File: config.mk
export PLATFORM = asap7
export DESIGN_NAME = alu_operand_loader_flat
export DESIGN_NICKNAME = d
export VERILOG_FILES = /design/src/rtl/alu_pkg.sv /design/src/rtl/alu_operand_loader_if.sv /design/src/rtl/strobe_sync_edge.sv /design/src/rtl/alu_operand_loader.sv /design/src/flat_wrapper.sv
export SDC_FILE = /design/constraint.sdc
export NUM_CORES = 1
export LEC_CHECK = 0
export BUFFER_PORTS_ARGS = -buffer_cell BUFx2_ASAP7_75t_R
export CAP_MARGIN = 15
export CORE_UTILIZATION = 40
export CORNER = WC
export CTS_CLUSTER_SIZE = 16
export DETAILED_ROUTE_END_ITERATION = 8
export GPL_ROUTABILITY_DRIVEN = 1
export GPL_TIMING_DRIVEN = 0
export PLACE_DENSITY = 0.69
export SYNTH_ARGS = -nofsm -noshare
export SYNTH_HDL_FRONTEND = slang
export SYNTH_HIERARCHICAL = 1
export SYNTH_MINIMUM_KEEP_SIZE = 0
export SYNTH_SLANG_ARGS = --single-unit
File: constraint.sdc
# times in ps, capacitances in fF
create_clock -name clk -period 350 [get_ports clk]
set_clock_uncertainty 15 [all_clocks]
set_input_delay 17.5 -clock clk [delete_from_list [all_inputs] [get_ports clk]]
set_output_delay 17.5 -clock clk [all_outputs]
set_load 2 [all_outputs]
File: src/rtl/alu_pkg.sv
// Shared definitions for the 4-bit ALU and its operand loader front-end:
// datapath widths, loader FSM states and the opcode map.
package alu_pkg;

  localparam int NIB_W = 4;
  localparam int OP_W  = 3;
  localparam int RES_W = 8;

  typedef enum logic [1:0] {
    IDLE    = 2'd0,
    WAIT_B  = 2'd1,
    WAIT_OP = 2'd2,
    ISSUE   = 2'd3
  } loader_state_e;

  localparam logic [OP_W-1:0] OP_ADD = 3'b000;
  localparam logic [OP_W-1:0] OP_SUB = 3'b001;
  localparam logic [OP_W-1:0] OP_AND = 3'b010;
  localparam logic [OP_W-1:0] OP_OR  = 3'b011;
  localparam logic [OP_W-1:0] OP_XOR = 3'b100;
  localparam logic [OP_W-1:0] OP_SHL = 3'b101;
  localparam logic [OP_W-1:0] OP_SHR = 3'b110;
  localparam logic [OP_W-1:0] OP_NOT = 3'b111;

  // Opcode nibbles with the top bit set are reserved and rejected by the loader.
  function automatic logic is_reserved_op(input logic [NIB_W-1:0] nib);
    return nib[NIB_W-1];
  endfunction

endpackage

File: src/rtl/alu_operand_loader_if.sv
// Pad-side nibble strobe plus the operand/result bus between the loader and the ALU.
interface alu_operand_loader_if;
  import alu_pkg::*;

  logic              in_valid;
  logic [NIB_W-1:0]  in_data;
  logic [NIB_W-1:0]  out_a;
  logic [NIB_W-1:0]  out_b;
  logic [OP_W-1:0]   out_op;
  logic              issue;
  logic [RES_W-1:0]  alu_result;
  logic [RES_W-1:0]  result_q;
  logic              result_valid;
  logic              busy;
  logic              err;

  modport master (
    input  in_valid, in_data, alu_result,
    output out_a, out_b, out_op, issue, result_q, result_valid, busy, err
  );

  modport slave (
    output in_valid, in_data, alu_result,
    input  out_a, out_b, out_op, issue, result_q, result_valid, busy, err
  );

endinterface

File: src/rtl/strobe_sync_edge.sv
// Synchronizes the asynchronous nibble strobe and emits a one-cycle accept
// pulse on each synced rising edge, but only once the line has been seen low.
module strobe_sync_edge #(
  parameter int SYNC_STAGES = 2
) (
  input  logic clk,
  input  logic rst_n,
  input  logic in_valid,
  output logic accept
);

  logic [SYNC_STAGES-1:0] sync_reg;
  logic [SYNC_STAGES-1:0] fill_reg;
  logic                   prev_reg;
  logic                   armed_reg;
  logic                   accept_reg;
  logic                   synced;

  assign synced = sync_reg[SYNC_STAGES-1];
  assign accept = accept_reg;

  // fill_reg tracks when the chain's last stage holds a real pin sample rather
  // than its reset zero, so a strobe held high through reset never arms us.
  always_ff @(posedge clk or negedge rst_n) begin
    if (!rst_n) begin
      sync_reg   <= '0;
      fill_reg   <= '0;
      prev_reg   <= 1'b0;
      armed_reg  <= 1'b0;
      accept_reg <= 1'b0;
    end else begin
      sync_reg   <= {sync_reg[SYNC_STAGES-2:0], in_valid};
      fill_reg   <= {fill_reg[SYNC_STAGES-2:0], 1'b1};
      prev_reg   <= synced;
      if (fill_reg[SYNC_STAGES-1] && !synced) begin
        armed_reg <= 1'b1;
      end
      accept_reg <= armed_reg && synced && !prev_reg;
    end
  end

endmodule

File: src/rtl/alu_operand_loader.sv
// Collects A, B and opcode nibbles, presents them to the ALU as stable operands,
// captures the ALU result, and flags reserved opcodes and abandoned loads.
module alu_operand_loader
  import alu_pkg::*;
#(
  parameter int SYNC_STAGES    = 2,
  parameter int TIMEOUT_CYCLES = 255
) (
  input  logic                 clk,
  input  logic                 rst_n,
  input  logic                 ena,
  alu_operand_loader_if.master bus
);

  localparam int              CNT_W    = $clog2(TIMEOUT_CYCLES + 1);
  localparam logic [CNT_W-1:0] CNT_LAST = CNT_W'(TIMEOUT_CYCLES - 1);

  logic              accept;
  logic              timeout;
  loader_state_e     state_reg;
  logic [CNT_W-1:0]  cnt_reg;
  logic [NIB_W-1:0]  a_reg;
  logic [NIB_W-1:0]  b_reg;
  logic [OP_W-1:0]   op_reg;
  logic [RES_W-1:0]  result_reg;
  logic              result_valid_reg;
  logic              err_reg;

  strobe_sync_edge #(
    .SYNC_STAGES(SYNC_STAGES)
  ) u_strobe (
    .clk      (clk),
    .rst_n    (rst_n),
    .in_valid (bus.in_valid),
    .accept   (accept)
  );

  // Fires on the enabled cycle whose increment would reach TIMEOUT_CYCLES.
  assign timeout = (cnt_reg == CNT_LAST);

  always_ff @(posedge clk or negedge rst_n) begin
    if (!rst_n) begin
      state_reg        <= IDLE;
      cnt_reg          <= '0;
      a_reg            <= '0;
      b_reg            <= '0;
      op_reg           <= '0;
      result_reg       <= '0;
      result_valid_reg <= 1'b0;
      err_reg          <= 1'b0;
    end else if (ena) begin
      case (state_reg)
        IDLE: begin
          cnt_reg <= '0;
          if (accept) begin
            a_reg            <= bus.in_data;
            err_reg          <= 1'b0;
            result_valid_reg <= 1'b0;
            state_reg        <= WAIT_B;
          end
        end
        WAIT_B: begin
          if (accept) begin
            b_reg     <= bus.in_data;
            cnt_reg   <= '0;
            state_reg <= WAIT_OP;
          end else if (timeout) begin
            cnt_reg   <= '0;
            err_reg   <= 1'b1;
            state_reg <= IDLE;
          end else begin
            cnt_reg <= cnt_reg + 1'b1;
          end
        end
        WAIT_OP: begin
          if (accept) begin
            cnt_reg <= '0;
            if (is_reserved_op(bus.in_data)) begin
              err_reg   <= 1'b1;
              state_reg <= IDLE;
            end else begin
              op_reg    <= bus.in_data[OP_W-1:0];
              state_reg <= ISSUE;
            end
          end else if (timeout) begin
            cnt_reg   <= '0;
            err_reg   <= 1'b1;
            state_reg <= IDLE;
          end else begin
            cnt_reg <= cnt_reg + 1'b1;
          end
        end
        ISSUE: begin
          cnt_reg          <= '0;
          result_reg       <= bus.alu_result;
          result_valid_reg <= 1'b1;
          state_reg        <= IDLE;
          // A strobe landing on the issue cycle cannot start a new load.
          if (accept) begin
            err_reg <= 1'b1;
          end
        end
        default: begin
          cnt_reg   <= '0;
          state_reg <= IDLE;
        end
      endcase
    end
  end

  assign bus.out_a        = a_reg;
  assign bus.out_b        = b_reg;
  assign bus.out_op       = op_reg;
  assign bus.issue        = ena && (state_reg == ISSUE);
  assign bus.result_q     = result_reg;
  assign bus.result_valid = result_valid_reg;
  assign bus.busy         = (state_reg != IDLE);
  assign bus.err          = err_reg;

endmodule

File: src/flat_wrapper.sv
// flat-port wrapper written by rule: the top's interface ports become plain ports
module alu_operand_loader_flat import alu_pkg::*;
#(
  parameter int SYNC_STAGES    = 2,
  parameter int TIMEOUT_CYCLES = 255
)
  (clk, rst_n, ena, bus_in_valid, bus_in_data, bus_alu_result, bus_out_a, bus_out_b, bus_out_op, bus_issue, bus_result_q, bus_result_valid, bus_busy, bus_err);
  alu_operand_loader_if bus_i ();
  input  logic clk;
  input  logic rst_n;
  input  logic ena;
  input wire logic [$bits(bus_i.in_valid)-1:0] bus_in_valid;
  input wire logic [$bits(bus_i.in_data)-1:0] bus_in_data;
  input wire logic [$bits(bus_i.alu_result)-1:0] bus_alu_result;
  output wire logic [$bits(bus_i.out_a)-1:0] bus_out_a;
  output wire logic [$bits(bus_i.out_b)-1:0] bus_out_b;
  output wire logic [$bits(bus_i.out_op)-1:0] bus_out_op;
  output wire logic [$bits(bus_i.issue)-1:0] bus_issue;
  output wire logic [$bits(bus_i.result_q)-1:0] bus_result_q;
  output wire logic [$bits(bus_i.result_valid)-1:0] bus_result_valid;
  output wire logic [$bits(bus_i.busy)-1:0] bus_busy;
  output wire logic [$bits(bus_i.err)-1:0] bus_err;
  assign bus_i.in_valid = bus_in_valid;
  assign bus_i.in_data = bus_in_data;
  assign bus_i.alu_result = bus_alu_result;
  assign bus_out_a = bus_i.out_a;
  assign bus_out_b = bus_i.out_b;
  assign bus_out_op = bus_i.out_op;
  assign bus_issue = bus_i.issue;
  assign bus_result_q = bus_i.result_q;
  assign bus_result_valid = bus_i.result_valid;
  assign bus_busy = bus_i.busy;
  assign bus_err = bus_i.err;
  alu_operand_loader #(.SYNC_STAGES(SYNC_STAGES), .TIMEOUT_CYCLES(TIMEOUT_CYCLES)) u_core (.clk(clk), .rst_n(rst_n), .ena(ena), .bus(bus_i));
endmodule
After elaboration in Yosys (flattened, before gate mapping)

Index checks and enable logic that the tools add are counted.

Latch bits: 0
Bits in read-only memories: 0
Input bits: 16
Memories: 0
Register bits after elaboration: 38
Memory bits (writable): 0

Mux-type cells: 17
Add/subtract/negate cells: 1
Eq/ne operators: 8
Shifts and indexed selects: 0
Reductions and logical operators: 18
$lt $le $gt $ge: 0
Bitwise gates (word level): 1
Multiply operators: 0
Divide/modulo/power cells: 0

Operators with widths:

| operator                                       | number |
|---|---|
| 2-to-1 mux 8 bit                               | 2 |
| case mux 8 bit (2 select lines)                | 1 |
| 2-to-1 mux 2 bit                               | 5 |
| AND reduction 3 bit                            | 3 |
| adder 8 x 1 -> 8 bit (second input constant)   | 1 |
| == test 8 bit (second input constant)          | 1 |
| case mux 2 bit (4 select lines)                | 1 |
| 2-to-1 mux 1 bit                               | 6 |
| inequality test 2 bit (second input constant)  | 3 |
| AND reduction 5 bit                            | 1 |
| == test 2 bit (second input constant)          | 2 |
| logical AND 1 bit                              | 4 |
| case mux 1 bit (4 select lines)                | 1 |
| AND reduction 2 bit                            | 2 |
| AND reduction 4 bit                            | 1 |
| nonzero test 2 bit                             | 2 |
| OR reduction 2 bit                             | 2 |
| inequality test 3 bit (second input constant)  | 1 |
| == test 2 x 1 -> 1 bit (second input constant) | 1 |
| logical NOT 1 bit                              | 2 |
| logical NOT 2 bit                              | 1 |
| case mux 1 bit (2 select lines)                | 1 |
| inverter 1 bit                                 | 1 |

Depth between registers and ports, before layout

Gate-level depths: netlist (run 1).

Depth after elaboration: 4
Depth in mapped cells: 6

Cells and area by module

Netlist (run 1), hierarchy kept.

By module, submodules not included:

| module             | sequential area each (um2) | area an instance (um2) | cells each | instances |
|---|---|---|---|---|
| alu_operand_loader | 11.751                     | 22.759                 | 159        | 1 |
| strobe_sync_edge   | 2.654                      | 3.178                  | 15         | 1 |

Worst setup path before layout (run 1)

OpenSTA, ideal clock, no wires.

Kind: register -> register
From: reg u_core.cnt_reg[2]
To: reg u_core.err_reg, in the netlist u_core/bus.err
Setup slack: -27.0 ps
Arrival time: 329.0 ps
Stages on the path, launching flop included: 6
Required time: 302.0 ps
Buffers on the path: 1
Path through: DFFASRHQNx1 -> OR5x1 -> OR3x1 -> OAI21x1 -> OA211x2 -> BUFx3

Cells in the longest elaborated chain, start to end: 4
Elaborated cells between the ends (all ways): 5
Those cells by class: 1 x eq/ne; 4 x mux

Ends and longest elaborated chain:

| what                                       | line                     | source |
|---|---|---|
| start: declaration                         | alu_operand_loader.sv:21 | `logic [CNT_W-1:0] cnt_reg;` |
| start signal: assignment                   | alu_operand_loader.sv:72 | `cnt_reg <= cnt_reg + 1'b1;` |
| start signal: assignment                   | alu_operand_loader.sv:90 | `cnt_reg <= cnt_reg + 1'b1;` |
| == test 8 bit (*)                          | alu_operand_loader.sv:39 | `assign timeout = (cnt_reg == CNT_LAST);` |
| 2-to-1 mux 1 bit (*)                       | n/a                      |  |
| 2-to-1 mux 1 bit, on equally long branches | n/a                      |  |
| case mux 1 bit (4 select lines) (*)        | n/a                      |  |
| end signal: assignment                     | alu_operand_loader.sv:50 | `err_reg <= 1'b0;` |
| end signal: assignment                     | alu_operand_loader.sv:57 | `err_reg <= 1'b0;` |
| end signal: assignment                     | alu_operand_loader.sv:69 | `err_reg <= 1'b1;` |
| end: declaration                           | alu_operand_loader.sv:27 | `logic err_reg;` |

Every way passes the cells marked *; elsewhere a longest branch is shown, timed or not. The select of a mux whose other input is x is not followed.
A chain may end at the register's enable or synchronous reset.

Final worst setup path (run 1)

From: reg u_core.cnt_reg[5]
To: reg u_core.cnt_reg[6]

Cells in the longest elaborated chain, start to end: 4
Elaborated cells between the ends (all ways): 5
Those cells by class: 1 x add/sub; 1 x eq/ne; 3 x mux

Ends and longest elaborated chain:

| what                                                  | line                                                                         | source |
|---|---|---|
| adder 8 x 1 -> 8 bit or == test 8 bit (tied branches) | alu_operand_loader.sv:72, alu_operand_loader.sv:90, alu_operand_loader.sv:39 |  |
| 2-to-1 mux 8 bit (*)                                  | alu_operand_loader.sv:67, alu_operand_loader.sv:85                           |  |
| 2-to-1 mux 8 bit (*)                                  | alu_operand_loader.sv:76                                                     | `if (accept) begin` |
| case mux 8 bit (2 select lines) (*)                   | alu_operand_loader.sv:52                                                     | `case (state_reg)` |

Every way passes the cells marked *; elsewhere a longest branch is shown, timed or not.

==> metrics list, run 1 <==
- The run finished, with violations left.
* Violated checks: negative hold slack, negative setup slack
- Measured in cells, the most critical reg-to-reg path has a length of 5.
* Static leakage: 374.4 nW
* Vias in the first global route: 1,952
- The critical path is of the register to register type.
- Maxcap violations: 0
- Overflow left after global routing: 0
* Clock tree from TritonCTS: built
- The synthesized design spends more area on one cell type than any other, namely DFFASRHQNx1_ASAP7_75t_R.
* Tot Pwr: 0.4057 mW
- The share of the synthesized area in compound gates (AO/OA/AOI/OAI) was 0.1377.
- After synthesis, the largest family of logic cells by area is simple AND/OR/NAND/NOR gates.
- The longest clock path from root to sink contains 2 buffers.
- Detail Route M4 WL: 44 um
* Minimum period implied by the final worst setup slack: 370.6 ps
- Nets: 334
* Total Routed Length: 506 um
- Fraction of synthesized cell area in xor and xnor cells: 0.03092
- Root buffer cell: BUFx2_ASAP7_75t_R
* Largest cells by area after synthesis: DFFASRHQNx1_ASAP7_75t_R 56%, AO21x1_ASAP7_75t_R 6.4%, AND2x2_ASAP7_75t_R 5.7%
- After detailed routing, the average wire length per cell comes to 1.342 um.
- DP HPWL: 319.1 um
- Setup repair after global routing could not meet its margin everywhere.
* Worst setup SP type: register
- Hold violation total from the final report: 3
- Top cell type's share of synthesized area: 0.5554
* Fraction of final layout cells sized beyond drive strength 1: 0.5016
* Total number of placement rows: 29
- Power per unit of standard cell area: between 10,000 and 15,000 mW/mm^2
- Across every metal layer, demand over resource in global routing totals 0.06606.
- In this run the tool buffered the top-level ports with 37 buffer cells.
* Worst hold slack: -1.906 ps
- Entering global routing, the biggest net connects 39 pins.
* I/O pins: 39
* R2R Path End: u_core/cnt_reg[6]$_DFFE_PN0P_
- Height of the die: ~10 um
- After detailed routing, the number of vias per cell comes to 5.305.
* Total routed wire length on the M2 layer: ~190 um
- Maximum fanout count along the critical path: 2
* Average size of a mapped cell: 0.1491 um^2
- Most common cell after layout, fill and taps aside: BUFx2_ASAP7_75t_R
* Commonest non-fill, non-tap cells in the layout: 99 x BUFx2_ASAP7_75t_R, 39 x TIEHIx1_ASAP7_75t_R, 38 x DFFASRHQNx1_ASAP7_75t_R
- Number of antenna repair diodes: 0
- Peak VDD IR: ~2.6 mV
* TritonCTS Buffers: 5
- The netlist uses 30 different library cells.
* Wire length of the first global-routing pass: 855 um
- Residual DRC: 0
- During synthesis, Yosys emitted a total of 34 warnings.
* Area of the placeable core: 62.58 um^2
- Syn-to-layout area delta: 45.08%
* Adder-cell share of the synthesized area: 0
* Filler cell count in the final layout: 344
* Worst setup slack for register-to-register paths: -21 ps
- Tightest Hold Check Type: primary input to async pin
* Slew at the pin closest to its max-slew limit: around 100 ps
* Total number of vias: 2,000
- Flops & latches, synth: 38
- Data required, critical path: 396 ps
* Crit end category: register
* Setup slack after layout: -20.55 ps
* Gate count after technology mapping: roughly 170
* Final count of pins violating max slew: 0
- CP startpoint: u_core/cnt_reg[5]$_DFFE_PN0P_
- The die is a little over 10 um wide.
- The worst register-to-register path begins at u_core/cnt_reg[5]$_DFFE_PN0P_.
- Netlist Area Pre-Place: 25.94 um^2
- Clock latency at the later pin of the worst-skew pair: 83 ps
- Of the available clock period, the critical path in the final layout requires 1.059.
- The die covers between 100 and 150 um^2.
* Max frequency: 2.699 GHz
* Endpoint of the worst setup timing path: u_core/cnt_reg[6]$_DFFE_PN0P_
* Clock-pin transition on the worst setup and hold timing paths: 62 ps
- Count of nets left with antenna violations after detail routing: 0
- The tree built by TritonCTS fans out to 38 sinks.
* Initial cell density of the core: 0.4145
- Minimum setup slack after placement: -37.50 ps
- Weighted congestion reported at the end of routability-driven placement: 0.5456
* Share of synthesized cell area in and, or, nand and nor gates: 0.1872
- Critical path data arrival time: 416 ps
- CTS HTree Levels: 2
* Final setup violation count: 15
- In this run, the number of DRC markers left after iteration 0 of detailed routing was 35.
* Routed wire length on M3: 254 um
- Slew HR: 0.6762
* Seq/Total Area, Yosys: 0.5554
- The first TritonRoute pass finished after 3 iterations.
-- synth_stat cells (all sizes together) --
cell,n
AND2,17
AND3,8
AND4,2
AO21,20
AO221,1
AO32,1
BUF,7
DFFASRHQN,38
INV,34
NAND2,7
NOR2,5
OA21,5
OA211,2
OA31,1
OAI21,5
OR2,2
OR3,7
OR4,2
OR5,3
TIEHI,2
XNOR2,2
XOR2,3
-- cell families after synthesis --
kind of cell    after synthesis
simple gates                 53
buf+inv                      41
flops                        38
compound gates               35
xor+xnor                      5
other cells                   2
-- metrics by stage --
step / instance area, um^2 / hold slack, ps / utilization / instances / TNS, ps
final: 37.63 / -1.906 / 0.6014 / 377 / -168.9
after global routing: 37.63 / 0.05197 / 0.6014 / 377 / -371.1
after CTS: 36.97 / 0.2700 / 0.5909 / 370 / -177.7
after detailed placement: 31.94 / 9.430 / 0.5105 / 306 / -301.8
after global placement: 31.94 / 9.495 / 0.5105 / 306 / -210.0
after floorplan: 27.56 / -25.75 / - / 211 / -39.16
-- power breakdown --
part / leakage [nW] / switching [mW] / internal [mW]
clock: 8.60 / 0.0361 / 0.0151
combinational: 279 / 0.0943 / 0.110
sequential: 87.2 / 0.0151 / 0.134
total: 374 / 0.146 / 0.260
-- layout make-up --
type | instances | area [um^2] | area share
clock buffers | 5 | 0.3645 | 0.009686
inverters | 34 | 1.618 | 0.04301
repair buffers | 103 | 7.815 | 0.2077
plain buffers | 4 | 0.4082 | 0.01085
multi-input cells | 93 | 9.375 | 0.2491
tie cells | 39 | 1.706 | 0.04533
flip-flops and latches | 38 | 14.41 | 0.3828
well taps | 58 | 1.691 | 0.04494
clock inverters | 3 | 0.2479 | 0.006587
-- how the worst min path moves through the flow --
stage	from	slack (ps)	to	cells after the start
global route	rst_n	0.05	u_core/state_reg[1]$_DFFE_PN0P_	5
floorplan	rst_n	-26	u_core/bus.err$_DFFE_PN0P_	0
global placement	bus_in_valid	9	u_core/u_strobe/sync_reg[0]$_DFF_PN0_	1
CTS	bus_in_data[3]	0.3	u_core/bus.out_b[3]$_DFFE_PN0P_	4
finish	rst_n	-2	u_core/state_reg[0]$_DFFE_PN0P_	5
detailed placement	bus_in_valid	9	u_core/u_strobe/sync_reg[0]$_DFF_PN0_	1
-- layer usage --
layer  vias to the layer above  global-route usage  share of wire
M3                          98              0.1455           0.50
M1                         801                   -              -
M4                          22             0.02735          0.087
M2                        1079              0.1308           0.37
M6                           0                   0              0
M5                           0             0.01660          0.034
M7                           -                   0              0
-- what timing repair did --
action | in CTS | in global routing
endpoints found under the hold margin | 62 | 1
setup endpoints to repair | 27 | 30
pin swaps | 8 | 6
hold buffers | 45 | 1
setup buffers | 13 | 7
-- critical path, stage by stage (launching register included) --
cell and delay [ps]:
DFFASRHQNx1_ASAP7_75t_R 104, BUFx3_ASAP7_75t_R 38, OR3x1_ASAP7_75t_R 41, OR5x1_ASAP7_75t_R 70
XOR2x2_ASAP7_75t_R 56, AND2x2_ASAP7_75t_R 28
Note: power is estimated with default switching activity, not from simulation.
==> run 2: changes to the inputs <==
--- a/config.mk
+++ b/config.mk
@@ -7,6 +7,7 @@
 export LEC_CHECK = 0
 export BUFFER_PORTS_ARGS = -buffer_cell BUFx2_ASAP7_75t_R
 export CAP_MARGIN = 15
+export CORE_MARGIN = 2.5
 export CORE_UTILIZATION = 40
 export CORNER = WC
 export CTS_CLUSTER_SIZE = 16
@@ -14,6 +15,7 @@
 export GPL_ROUTABILITY_DRIVEN = 1
 export GPL_TIMING_DRIVEN = 0
 export PLACE_DENSITY = 0.69
+export RECOVER_POWER = 100
 export SYNTH_ARGS = -nofsm -noshare
 export SYNTH_HDL_FRONTEND = slang
 export SYNTH_HIERARCHICAL = 1
==> metrics list, run 2 (synthesized netlist as in run 1, its figures left out) <==
* Clock latency at the later pin of the worst-skew pair: 79 ps (-4 ps)
* TritonCTS Buffers: 5 (unchanged)
- The power density over cell area was 11,260 mW/mm^2 (+4.4%).
- The number of hold violations in the final report came to 0 (-3).
- Vias in the first global route: 2,012 (+3.1%)
- The final-report setup violation count came to 13 (-2).
- The headroom to the max-slew limit came to 0.1985 (-0.4777).
- Data required, critical path: 390 ps (-6 ps)
- Total number of vias: 2,026 (+1.3%)
- Count of nets left with antenna violations after detail routing: 0 (unchanged)
- Setup repair after global routing could not meet its margin everywhere.
- The number of placement rows came to 29 (unchanged).
- Average vias per placed instance: 5.417 (+2.1%)
- Minimum period implied by the final worst setup slack: 369.2 ps (-1.355 ps)
* Critical path data arrival time: 409 ps (-7 ps)
* Combinational fraction of design power: 0.535 (+0.029)
* Peak VDD IR: 2.450 mV (-6.4%)
- Worst setup SP type: register
- Internal power: 0.2809 mW (+8.1%)
- The leakage power summed over all cells was 385.5 nW (+3.0%).
- Classification of the worst setup path: register to register
* Switching portion of total power: 0.3412 (-0.01761)
- The antenna cell count was 0 (unchanged).
- The maximum clock path buffer count was 2 (unchanged).
- Detail Route M4 WL: 50 um (+14%)
- The worst slack after detailed placement was -37.05 ps (+0.4418 ps).
- The number of DRC markers in iteration 0 is 71 (+100%).
- The total routing resource utilization after global routing came to 0.04299 (-0.02307).
* Root buffer cell: BUFx2_ASAP7_75t_R
- The share of power burned in the clock network was 0.116 (-0.010).
- TritonRoute pass-1 iters: 4 (+1)
- The post-detailed-routing wire length was 575 um (+14%).
- Tot Pwr: 0.4270 mW (+5.2%)
- The worst setup slack after layout is -19.20 ps (+1.355 ps).
- The half-perimeter wire length after placement was 376.9 um (+18%).
- Die area: 170.4 um^2 (+69%)
- In the layout the commonest cells are 90 x BUFx2_ASAP7_75t_R, 39 x TIEHIx1_ASAP7_75t_R, 38 x DFFASRHQNx1_ASAP7_75t_R.
* Max frequency: 2.709 GHz (+0.37%)
- The detailed router used layers up to and including M5.
- I/O pins: 39 (unchanged)
- Clock tree from TritonCTS: built
- Routed wire length on M3: 274 um (+7.9%)
- Worst hold slack: 4.576 ps (+6.481 ps)
- Avg WL per Cell: 1.537 um (+15%)
* Violated checks: negative setup slack
* Overflow left after global routing: 0 (unchanged)
- The number of design rule violations left after detail routing is 0 (unchanged).
- The area inside the core boundary was 62.58 um^2 (unchanged).
* Net switching power: 0.1457 mW (about the same)
- The min-delay analysis places its worst path in the category primary input to register.
- The number of sinks on the clock net is 38 (unchanged).
* Syn-to-layout area delta: 46.20%
- Width of the die: 13.05 um (+30%)
- Crit end category: register
* Weighted congestion reported at the end of routability-driven placement: 0.5378 (-1.4%)
* Maxcap violations: 0 (unchanged)
- Final count of pins violating max slew: 0 (unchanged)
- The library cell used most frequently in the layout, excluding fill and tap cells, is BUFx2_ASAP7_75t_R.
- The count of buffers from port buffering is 37 (unchanged).
- Slew at the pin closest to its max-slew limit: 256.5 ps (+152.9 ps)
* Share of the clock period used by the worst path after layout: 1.055 (-0.003870)
- The die height is 13.05 um (+30%).
* Initial cell density of the core: 0.4145 (unchanged)
- Reg power frac: 0.349 (-0.019)
- Clock-pin transition on the worst setup and hold timing paths: 53 ps (-8 ps)
* Total routed wire length on the M2 layer: 218 um (+15%)
- The ratio of cells with drive above 1 in the final layout was 0.4937 (-0.007897).
- The largest net degree at the start of global routing came to 39 (unchanged).
* Nets: 333 (-0.30%)
- The maximum fanout encountered on the critical timing path came to 2 (unchanged).
- Status: finished, violations left
- CTS HTree Levels: 2 (unchanged)
- Wire length of the first global-routing pass: 955 um (+12%)
==> run 2: cell count changes in the layout (fill, tap and decap cells not counted) <==
| cell | before | now |
|---|---|---|
| AND2x4_ASAP7_75t_R | 0 | 1 |
| INVx3_ASAP7_75t_R | 3 | 1 |
| NOR2x1_ASAP7_75t_R | 4 | 5 |
| BUFx8_ASAP7_75t_R | 0 | 1 |
| INVx5_ASAP7_75t_R | 1 | 0 |
| BUFx6f_ASAP7_75t_R | 4 | 9 |
| AND2x2_ASAP7_75t_R | 17 | 16 |
| BUFx2_ASAP7_75t_R | 99 | 90 |
| BUFx4f_ASAP7_75t_R | 0 | 1 |
| BUFx3_ASAP7_75t_R | 9 | 11 |
| NOR2x2_ASAP7_75t_R | 1 | 0 |
==> run 2: worst max-delay path, stage by stage, from the launching register on <==
cell,delay (ps)
DFFASRHQNx1_ASAP7_75t_R,102
BUFx3_ASAP7_75t_R,37
OR3x1_ASAP7_75t_R,41
OR5x1_ASAP7_75t_R,69
XOR2x2_ASAP7_75t_R,56
AND2x2_ASAP7_75t_R,28
==> run 2: area by class of cell <==
cell class	count	area, um^2
sequential	38	14.41
tie	39	1.706
fill	352	24.65
timing repair buffer	101	8.063
inverter	34	1.618
multi-input combinational	93	9.375
clock buffer	6	0.5395
buffer	5	0.5249
tap	58	1.691
==> run 2: through the flow <==
stage,instance area (um^2),cells,TNS (ps),util
floorplan,27.56,211,-39.16,-
global placement,31.94,306,-224.7,0.5105
detailed placement,31.94,306,-246.3,0.5105
CTS,37.06,368,-56.00,0.5923
global route,37.92,374,-283.0,0.6060
finish,37.92,374,-100.8,0.6060
==> run 2: timing repair <==
item,4_1_cts,5_1_grt
hold buffers,43,0
setup buffers,15,6
setup endpoints to repair,27,25
hold endpoints to repair,62,0
pin swaps,9,9
==> run 2: power by group through the flow <==
stage / clock network, mW / registers, mW / logic [mW]
6_report: 0.0494 / 0.149 / 0.229
5_1_grt: 0.0526 / 0.151 / 0.241
4_1_cts: 0.0502 / 0.149 / 0.211
3_5_place_dp: 0 / 0.154 / 0.184
3_3_place_gp: 0 / 0.153 / 0.182
2_1_floorplan: 0 / 0.152 / 0.136
==> run 2: routing by layer <==
layer / vias to the layer above / track usage
M7: - / 0
M6: 0 / 0
M5: 0 / 0.01403
M4: 26 / 0.01898
M3: 87 / 0.08504
M2: 1116 / 0.09100
M1: 797 / -
==> run 2: final timing paths <==
path                                                        from  slack, ps  cells after the start                               endpoint
setup / recovery                   u_core/cnt_reg[5]$_DFFE_PN0P_        -19                      5          u_core/cnt_reg[6]$_DFFE_PN0P_
hold / removal                                    bus_in_data[0]          5                      4        u_core/bus.out_a[0]$_DFFE_PN0P_
setup reg to reg                   u_core/cnt_reg[5]$_DFFE_PN0P_        -19                      5          u_core/cnt_reg[6]$_DFFE_PN0P_
hold reg to reg            u_core/u_strobe/fill_reg[0]$_DFF_PN0_         53                      1  u_core/u_strobe/fill_reg[1]$_DFF_PN0_
max in group asynchronous                                  rst_n        197                      5          u_core/cnt_reg[5]$_DFFE_PN0P_
min in group asynchronous                                  rst_n         53                      5        u_core/state_reg[1]$_DFFE_PN0P_
